$ cat src/rtl/types.sv
// Shared half-float vector and triangle types for the triangle-normal path.
package types;
  typedef logic [15:0] f16;
  typedef struct packed { f16 x; f16 y; f16 z; } vec3_f16;
  typedef struct packed { vec3_f16 p1; vec3_f16 p2; vec3_f16 p3; } tri_3d;
endpackage

$ cat src/rtl/triangle_normal_sched.sv
// Issue/completion controller for the triangle-normal datapath: credit-gated issue, tag pairing,
// in-order result buffering. Optional zero-normal flag via `TN_SCHED_DEGEN_EN.
module triangle_normal_sched
  import types::*;
#(
  parameter int unsigned DEPTH = 8,
  parameter int unsigned TAG_W = 8
) (
  input  logic             clk,
  input  logic             rst,
  input  logic             in_valid,
  output logic             in_ready,
  input  tri_3d            in_triangle,
  input  logic [TAG_W-1:0] in_tag,
  output logic             tn_input_valid,
  output tri_3d            tn_triangle,
  input  vec3_f16          tn_normal,
  input  logic             tn_normal_valid,
  output logic             out_valid,
  input  logic             out_ready,
  output vec3_f16          out_normal,
  output logic [TAG_W-1:0] out_tag,
  output logic             out_degenerate,
  output logic             busy,
  output logic             err
);
  localparam int unsigned AW = $clog2(DEPTH);
  localparam int unsigned CW = AW + 1;
  localparam logic [CW-1:0] DepthC = CW'(DEPTH);

  logic [CW-1:0]    r_pending;
  logic [CW-1:0]    r_tag_wr, r_tag_rd, r_out_wr, r_out_rd;
  logic             r_err;
  logic             r_tn_valid;
  tri_3d            r_tn_tri;
  logic [TAG_W-1:0] r_tag_mem  [DEPTH];
  logic [TAG_W-1:0] r_otag_mem [DEPTH];
  vec3_f16          r_onorm_mem[DEPTH];

  logic w_accept, w_out_pop, w_tag_empty, w_out_empty, w_cpl, w_spurious;

  assign in_ready    = !rst && (r_pending < DepthC);
  assign w_accept    = in_valid && in_ready;
  assign w_tag_empty = (r_tag_wr == r_tag_rd);
  assign w_out_empty = (r_out_wr == r_out_rd);
  assign out_valid   = !w_out_empty;
  assign w_out_pop   = out_valid && out_ready;
  assign w_cpl       = tn_normal_valid && !w_tag_empty;
  assign w_spurious  = tn_normal_valid && w_tag_empty;

  assign tn_input_valid = r_tn_valid;
  assign tn_triangle    = r_tn_tri;
  assign out_tag        = r_otag_mem[r_out_rd[AW-1:0]];
  assign out_normal     = r_onorm_mem[r_out_rd[AW-1:0]];
  assign busy           = (r_pending != '0);
  assign err            = r_err;

  // Credits cover both FIFOs, so neither push below needs a full check.
  always_ff @(posedge clk or posedge rst) begin
    if (rst) begin
      r_pending  <= '0;
      r_err      <= 1'b0;
      r_tn_valid <= 1'b0;
      r_tn_tri   <= '0;
    end else begin
      unique case ({w_accept, w_out_pop})
        2'b10:   r_pending <= r_pending + CW'(1);
        2'b01:   r_pending <= r_pending - CW'(1);
        default: r_pending <= r_pending;
      endcase
      if (w_spurious) r_err <= 1'b1;
      r_tn_valid <= w_accept;
      if (w_accept) r_tn_tri <= in_triangle;
    end
  end

  always_ff @(posedge clk or posedge rst) begin
    if (rst) begin
      r_tag_wr <= '0;
      r_tag_rd <= '0;
      for (int i = 0; i < int'(DEPTH); i++) r_tag_mem[i] <= '0;
    end else begin
      if (w_accept) begin
        r_tag_mem[r_tag_wr[AW-1:0]] <= in_tag;
        r_tag_wr <= r_tag_wr + CW'(1);
      end
      if (w_cpl) r_tag_rd <= r_tag_rd + CW'(1);
    end
  end

  always_ff @(posedge clk or posedge rst) begin
    if (rst) begin
      r_out_wr <= '0;
      r_out_rd <= '0;
      for (int i = 0; i < int'(DEPTH); i++) begin
        r_otag_mem[i]  <= '0;
        r_onorm_mem[i] <= '0;
      end
    end else begin
      if (w_cpl) begin
        r_otag_mem[r_out_wr[AW-1:0]]  <= r_tag_mem[r_tag_rd[AW-1:0]];
        r_onorm_mem[r_out_wr[AW-1:0]] <= tn_normal;
        r_out_wr <= r_out_wr + CW'(1);
      end
      if (w_out_pop) r_out_rd <= r_out_rd + CW'(1);
    end
  end

`ifdef TN_SCHED_DEGEN_EN
  logic r_odeg_mem [DEPTH];
  logic w_degen;

  // Sign bit ignored so -0.0 also counts as zero.
  assign w_degen = (tn_normal.x[14:0] == 15'd0) && (tn_normal.y[14:0] == 15'd0) &&
                   (tn_normal.z[14:0] == 15'd0);

  always_ff @(posedge clk or posedge rst) begin
    if (rst) begin
      for (int i = 0; i < int'(DEPTH); i++) r_odeg_mem[i] <= 1'b0;
    end else if (w_cpl) begin
      r_odeg_mem[r_out_wr[AW-1:0]] <= w_degen;
    end
  end

  assign out_degenerate = r_odeg_mem[r_out_rd[AW-1:0]];
`else
  assign out_degenerate = 1'b0;
`endif

endmodule

$ cat config.mk
export PLATFORM = ihp-sg13g2
export DESIGN_NAME = triangle_normal_sched
export DESIGN_NICKNAME = d
export VERILOG_FILES = /design/src/rtl/types.sv /design/src/rtl/triangle_normal_sched.sv
export SDC_FILE = /design/constraint.sdc
export NUM_CORES = 1
export LEC_CHECK = 0
export BUFFER_PORTS_ARGS = -buffer_cell sg13g2_buf_4
export CAP_MARGIN = 5
export CELL_PAD_IN_SITES_DETAIL_PLACEMENT = 1
export CELL_PAD_IN_SITES_GLOBAL_PLACEMENT = 1
export CORE_MARGIN = 20
export CORE_UTILIZATION = 50
export CTS_BUF_LIST = sg13g2_buf_4 sg13g2_buf_8
export DETAILED_ROUTE_END_ITERATION = 16
export GPL_TIMING_DRIVEN = 0
export PLACE_DENSITY_LB_ADDON = 0.1
export SYNTH_ARGS = -nofsm -noshare
export SYNTH_HDL_FRONTEND = slang
export SYNTH_SLANG_ARGS = --single-unit
$ cat constraint.sdc
create_clock -name clk -period 14.2 [get_ports clk]
set_input_delay 1.42 -clock clk [delete_from_list [all_inputs] [get_ports clk]]
set_output_delay 1.42 -clock clk [all_outputs]
set_load 0.02 [all_outputs]
# Word level (Yosys, flattened, before mapping)
# Index checks and enable logic that the tools add are counted.
# classes
n_addsub,6
order_cmp,7
eq_ne,4
n_mux,19
bitwise_logic,4
reduce_logical,12
# ops
op,count
$bwmux 384,1
$bmux 48 s3,1
$demux 48 s3,1
$mux 48,3
$bwmux 64,2
$bmux 8 s3,2
$demux 8 s3,2
$mux 8,6
$add 4x1->4 const B,5
$ge 4x4->1 const B,4
$not 3->4,4
$eq 4x4->1,2
$lt 4x1->1 const B,2
$pmux 4 s2,1
$logic_and 1x1->1,7
$lt 4x4->1 const B,1
$reduce_bool 4->1,1
$sub 4x1->4 const B,1
$logic_not 1->1,3
$eq 2x1->1 const B,1
$eq 2x2->1 const B,1
$reduce_bool 2->1,1
# totals
ff_bits,678
inputBits,205
out_inout_bits,206
elab_cells,108

# Logic depth before layout (Yosys ltp)
# Gate-level depths: netlist of run 1.
# logic_depth
word_depth,6
ltp_mapped,9

# Worst setup path before layout of run 1
# No wires, ideal clock.
# synth_timing
kind,input port to output port
from,input rst
to,output in_ready
t_arrival_ns,1.519
required_ns,12.780
setup_slack_ns,11.261
cell_stages,1
n_path_buf,0
cell_sequence,nor2_2
# synth_between
elab_chain_len,2
# synth_lines
item,line_no,rtl
start: declaration,triangle_normal_sched.sv:10,"input logic rst,"
$logic_not 1->1 (no line),n/a,
$logic_and 1x1->1,triangle_normal_sched.sv:42,assign in_ready = !rst && (r_pending < DepthC);
end: declaration,triangle_normal_sched.sv:12,"output logic in_ready,"
# Every way passes these cells.

==> summary.txt, run 1 <==
Final design utilization = 59.4%
Post-synthesis sequential area ratio = 59.9%
I/O pins = 411
Clock insertion delay at the later pin of the skew report = 0.39 ns
Clock Skew = 0.0127 ns
Post-CTS Hold Buffers = 0
1st-pass router iterations = 6
Clock transition at path regs = 0.03 ns
Routed WL = 119000 um
Ys flop type = dfrbpq_1
Largest stage delay, worst path = 0.41 ns
# resized after CTS = 0
CTS buffer count = 102
Setup TNS = 0 ns
ANT nets after route = 0
Largest net degree at the start of global routing = 17
Leakage = 3150 nW
CTS tree = built
Full die area = 0.139 mm^2
Outcome = finished with violations
Htree depth = 4
Layout area overhead = 17.1%
Post-Syn Instances = 1887
Critical path class = flop to output port
Top layer used by detailed routing = Metal5
Worst path buffer plus inverter count = 6
Synthesized netlist net count = 2092
Metal4 routed WL = 934 um
DRC = 0
DR WL/cell = 45.9 um
Synthesized area = 0.0555 mm^2
Worst setup EP type = output port
Clock Sink Count = 678
Failing checks = max-fanout violations
Critical-path cell list = buf_2 > buf_4 > buf_1 > buf_4 > buf_1 > mux4_1 > mux2_1 > buf_4
Min-Delay Path Class = flop to flop
Die width = 373 um
WL Metal2 = 61100 um
# diodes = 0
Yosys warnings = 1
Fraction of layout cells with a size suffix above 1 = 23.4%
Critical path arrival = 2.61 ns
Slew HR = 76.7%
Die Y = 373 um
Family with the most delay on the worst path = buffers and inverters
GRT Resource Usage Total = 11.0%
RSZ-0062 raised after global routing = false
Initial drt markers = 628
Port buffer count = 352
Highest clock rate = 248 MHz
RD Place Congestion = 0.617
Floorplan row count = 87
Pwr Total = 7.93 mW
First-pass GRT wire length = 174000 um
Distinct cell type count of the synthesized netlist = 31
Flop and latch count out of synthesis = 678
Worst Path Max Fanout = 8
Peak supply drop = 0.00306 V
Most frequent cell on the critical path = buf_4
Final Setup Violations = 0
Final min period = 4.03 ns
Final net count = 2781
Metal3 WL = 56600 um
Final Hold Viols = 0
Vias in the first global route = 20700
Tap Count = 0
Max-Cap Viols = 0
Pwr dens = 122 mW/mm^2
HPWL after detailed placement = 92300 um
Initial antenna violation count = 0
Via count = 17900
CP Launch Type = flop
Max-fanout violation count = 1
Initial Util = 50.7%
Mean post-synth cell area = 29.4 um^2
Post-CTS setup buffers = 0
Period Utilization, post-route = 28.4%
Worst-margin pin slew = 0.585 ns
Core area = 0.109 mm^2
Slew Limit Fails = 0
Clock Tree Root = buf_8
Via density = 6.91
GR Overflow Total = 0
Data required time of the worst path = 12.78 ns
Worst path slowest cell = buf_1
Clk buf depth = 3
[Yosys cell counts, types with 3 or more instances]
| library cell | number | share of area (%) |
|---|---|---|
| a21oi_1 | 48 | 0.79 |
| buf_1 | 72 | 0.94 |
| buf_16 | 26 | 2.1 |
| buf_2 | 38 | 0.62 |
| buf_4 | 18 | 0.47 |
| buf_8 | 45 | 1.9 |
| dfrbpq_1 | 678 | 60 |
| inv_1 | 4 | 0.039 |
| mux2_1 | 648 | 21 |
| mux4_1 | 128 | 8.8 |
| nand2_1 | 36 | 0.47 |
| nand2b_1 | 3 | 0.049 |
| nand3_1 | 7 | 0.11 |
| nand4_1 | 8 | 0.16 |
| nor2_1 | 43 | 0.56 |
| nor2b_1 | 11 | 0.18 |
| nor4_2 | 4 | 0.16 |
| o21ai_1 | 27 | 0.44 |
| or4_2 | 3 | 0.088 |
| xnor2_1 | 19 | 0.50 |
| xor2_1 | 8 | 0.21 |
[path summary, 6_finish.rpt]
| path | from | end | slack, ns | depth (start not counted) |
|---|---|---|---|---|
| worst min register to register | r_otag_mem[53]$_DFFE_PP0P_ | r_otag_mem[53]$_DFFE_PP0P_ | 0.29 | 2 |
| min in group asynchronous | rst | r_onorm_mem[293]$_DFFE_PP0P_ | 1.82 | 5 |
| worst max-delay path | r_out_rd[0]$_DFFE_PP0P_ | out_normal[15] | 10.17 | 8 |
| worst min-delay path | r_otag_mem[53]$_DFFE_PP0P_ | r_otag_mem[53]$_DFFE_PP0P_ | 0.29 | 2 |
| worst max register to register | r_tag_rd[2]$_DFFE_PP0P_ | r_onorm_mem[65]$_DFFE_PP0P_ | 11.47 | 12 |
| max in group asynchronous | rst | r_tag_mem[4]$_DFFE_PP0P_ | 11.71 | 7 |
[layout by cell type, fill, tap and decap left out, types with 27 or more instances in the layout]
master      n
buf_2      38
buf_1     305
a21oi_1    48
buf_8     158
nor2_1     43
nand2_1    36
mux2_1    648
mux4_1    128
buf_4     370
dfrbpq_1  678
o21ai_1    27
[tightest hold or removal path, cell delays in order, from the launching register on]
cell,delay (ns)
dfrbpq_1,0.17
nand2_1,0.04
o21ai_1,0.04
[stage by stage]
stage          instance area (um^2)  cells  hold WS (ns)  setup WS [ns]
6_report                      64900   2586         0.288          10.17
5_1_grt                       64900   2586         0.297          10.03
4_1_cts                       64900   2586         0.287          10.17
3_5_place_dp                  62300   2472         0.277          10.63
3_3_place_gp                  60600   2239         0.271          -2.55
2_1_floorplan                 55500   1887         0.262           1.20
[area by class of cell]
type                    instances  area (um^2)
plain buffers                 199         3370
clock buffers                 113         2670
clock inverters                 1         7.26
fillers                      5745        44500
inverters                       5         32.7
multi-input cells            1004        18800
flip-flops and latches        678        33200
tie cells                       1         7.26
repair buffers                585         6800
[kinds of logic (layout without fill, tap and decap cells)]
kind of cell | after synthesis | after routing | synth area share, %
flops | 678 | 678 | 59.9
mux | 776 | 776 | 30.0
simple gates | 124 | 124 | 1.98
xor+xnor | 27 | 27 | 0.707
other cells | 1 | 1 | 0.0131
buf+inv | 204 | 903 | 6.14
compound gates | 77 | 77 | 1.27
[sequential cells by signal, summed over array words and instances (netlist names), 4 cells and up]
signal	flops
r_onorm_mem	384
tn_triangle	144
r_otag_mem	64
r_tag_mem	64
r_out_rd	4
r_out_wr	4
r_pending	4
r_tag_rd	4
r_tag_wr	4
[routing by layer]
layer,global-route usage (%),vias up
Metal1,-,8900
Metal2,25.7,8859
Metal3,19.0,116
Metal4,0.149,2
Metal5,0,-
[where the power goes]
part	total (mW)	internal (mW)	switching (mW)
Clock	1.07	0.585	0.480
Combinational	2.74	1.61	1.13
Sequential	4.13	3.81	0.312
No activity file was read; power rests on OpenSTA's default activity.
==> run 2: changes to the inputs <==
--- a/config.mk
+++ b/config.mk
@@ -10,7 +10,7 @@
 export CELL_PAD_IN_SITES_DETAIL_PLACEMENT = 1
 export CELL_PAD_IN_SITES_GLOBAL_PLACEMENT = 1
 export CORE_MARGIN = 20
-export CORE_UTILIZATION = 50
+export CORE_UTILIZATION = 46
 export CTS_BUF_LIST = sg13g2_buf_4 sg13g2_buf_8
 export DETAILED_ROUTE_END_ITERATION = 16
 export GPL_TIMING_DRIVEN = 0
==> constraint.sdc (replaced) <==
create_clock -name clk -period 3.4 [get_ports clk]
set_input_delay 0.34 -clock clk [delete_from_list [all_inputs] [get_ports clk]]
set_output_delay 0.34 -clock clk [all_outputs]
set_load 0.02 [all_outputs]
==> run 2 against run 1 <==
Against the previous run:
- critical path type unchanged
- die area increased by 7.7%
- clock skew increased by 0.011 ns
- critical endpoint is now out_normal[16]
- wire length increased by 2.2%
- sequential power increased to 4.2 times the previous value
- final area about the same
- final cell count decreased by 0.12%
- critical path depth unchanged
- non-clock buffer count decreased by 3
- count of clock-buffer cells in the layout unchanged
- the run still ends with max-fanout violations unresolved
- combinational power increased to 4.2 times the previous value
- utilization decreased by 5.0 points
==> summary.txt, run 2 (synthesis results as in run 1) <==
Outcome = finished with violations
Failing checks = max-fanout violations
1st-pass router iterations = 4 (-2)
Port buffer count = 352 (unchanged)
Min-Delay Path Class = input port to flop
Final net count = 2778 (-0.11%)
Hold_sp = in_triangle[139]
Layout fillers = 6513 (+13%)
GRT Resource Usage Total = 10.4% (-0.62 points)
Initial Util = 46.5% (-4.2 points)
Pwr dens = 510 mW/mm^2 (+320%)
Final min period = 2.89 ns
Initial drt markers = 645 (+2.7%)
Number of flip-flops under the largest register name = 384 (unchanged)
# resized after CTS = 0 (unchanged)
RSZ-0062 raised after global routing = false
HPWL after detailed placement = 94300 um (+2.2%)
Vias in the first global route = 20800 (+0.21%)
Via count = 17900 (+0.20%)
Hold depth = 2 (unchanged)
First-pass GRT wire length = 175000 um (+0.84%)
I/O pins = 411 (unchanged)
Clock transition at path regs = 0.03 ns (about the same)
Slew HR = 74.9% (-1.8 points)
Layout area overhead = 17.1% (about the same)
Commonest non-fill, non-tap cell in the layout = dfrbpq_1
Die width = 387 um (+3.8%)
Max-fanout violation count = 1 (unchanged)
Worst Path Max Fanout = 8 (unchanged)
Post-CTS Hold Buffers = 0 (unchanged)
Max-Cap Viols = 0 (unchanged)
Most flops, register = r_onorm_mem
Clock insertion delay at the later pin of the skew report = 0.40 ns (about the same)
Fraction of layout cells with a size suffix above 1 = 23.5% (+0.066 points)
Clk buf depth = 3 (unchanged)
Final Setup Violations = 0 (unchanged)
Clock Tree Root = buf_8
Critical path arrival = 2.55 ns (-0.06 ns)
Die Y = 387 um (+3.8%)
Full die area = 0.150 mm^2 (+7.7%)
Final hold slack = 0.122 ns (-0.166 ns)
ANT nets after route = 0 (unchanged)
# diodes = 0 (unchanged)
DR WL/cell = 47.0 um (+2.4%)
Critical path class = flop to output port
Worst-margin pin slew = 0.630 ns (+0.0449 ns)
Clock Skew = 0.0237 ns (+0.0110 ns)
Peak supply drop = 0.00698 V (+130%)
Reg-to-reg critical path endpoint = r_onorm_mem[255]$_DFFE_PP0P_
GR Overflow Total = 0 (unchanged)
Reg2Reg Setup Slack = 0.73 ns (-10.74 ns)
Data required time of the worst path = 3.06 ns (-9.72 ns)
Setup TNS = 0 ns (unchanged)
Htree depth = 4 (unchanged)
Worst-case reg-to-reg path depth = 12 (unchanged)
Slew Limit Fails = 0 (unchanged)
Floorplan row count = 91 (+4.6%)
R2R Path Start = r_tag_rd[2]$_DFFE_PP0P_
Tap Count = 0 (unchanged)
Critical-path cell list = buf_2 > buf_4 > buf_1 > buf_4 > buf_1 > mux4_1 > mux2_1 > buf_4
DRC = 0 (unchanged)
Worst path slowest cell = buf_1
Final Hold Viols = 0 (unchanged)
Most frequent cell on the critical path = buf_4
Post-CTS setup buffers = 0 (unchanged)
Period Utilization, post-route = 85.1%
Routed WL = 121000 um (+2.2%)
Initial antenna violation count = 1 (+1)
CTS tree = built
Largest stage delay, worst path = 0.40 ns (about the same)
RD Place Congestion = 0.598 (-3.1%)
Most frequent cells in the layout = dfrbpq_1 (678), mux2_1 (648), buf_4 (370)
Highest clock rate = 346 MHz
Via density = 6.93 (+0.32%)
Hold endpoint = tn_triangle[139]$_DFFE_PP0P_
Core area = 0.119 mm^2 (+9.1%)
CP Launch Type = flop
Largest net degree at the start of global routing = 17 (unchanged)
CTS buffer count = 102 (unchanged)
Clock Sink Count = 678 (unchanged)
Worst setup EP type = output port
Leakage = 3780 nW (+20%)
## run 2: area by class of cell
class | count | area, um^2 | area share (%)
clock inverter | 1 | 7.26 | 0.0112
sequential | 678 | 33200 | 51.2
inverter | 5 | 45.4 | 0.0699
clock buffer | 113 | 2670 | 4.11
multi-input combinational | 1004 | 18800 | 29.0
tie | 1 | 7.26 | 0.0112
timing repair buffer | 582 | 6780 | 10.4
buffer | 199 | 3370 | 5.19
## run 2: worst max-delay path by stage
stage,from,endpoint,slack [ns],cells after the start
global placement,rst,r_onorm_mem[211]$_DFFE_PP0P_,0.40,2
detailed placement,r_tag_rd[2]$_DFFE_PP0P_,r_onorm_mem[251]$_DFFE_PP0P_,0.76,12
global route,r_out_rd[0]$_DFFE_PP0P_,out_normal[15],0.32,8
finish,r_out_rd[0]$_DFFE_PP0P_,out_normal[16],0.51,8
CTS,r_out_rd[0]$_DFFE_PP0P_,out_normal[15],0.44,8
floorplan,rst,err$_DFFE_PP0P_,1.38,1
## run 2: power breakdown
| part | switching, mW | internal [mW] |
|---|---|---|
| registers | 1.28 | 15.9 |
| logic | 4.71 | 6.72 |
| clock network | 2.02 | 2.44 |
| total | 8.01 | 25.1 |
## run 2: critical path: cells and delay by family, from the launching register on
family                 cells  cell delay [ns]
buffers and inverters      6             1.44
multiplexers               2             0.50
flip-flops                 1             0.20
## run 2: stage by stage
step           area, um^2  util [%]  setup WS [ns]  cells  total power [mW]
2_1_floorplan       55500         -           1.38   1887              24.4
3_3_place_gp        60600      50.7          0.399   2239              28.3
3_5_place_dp        62200      52.1          0.756   2469              28.9
4_1_cts             64900      54.4          0.444   2583              33.3
5_1_grt             64900      54.4          0.317   2583              34.4
6_report            64900      54.4          0.507   2583              33.1
## run 2: metal layers
metal	global-route usage, %	vias to the layer above	routed length [um]
Metal4	0.0980	2	1490
Metal3	17.8	135	56900
Metal5	0	-	14
Metal1	-	8916	-
Metal2	24.3	8860	63000
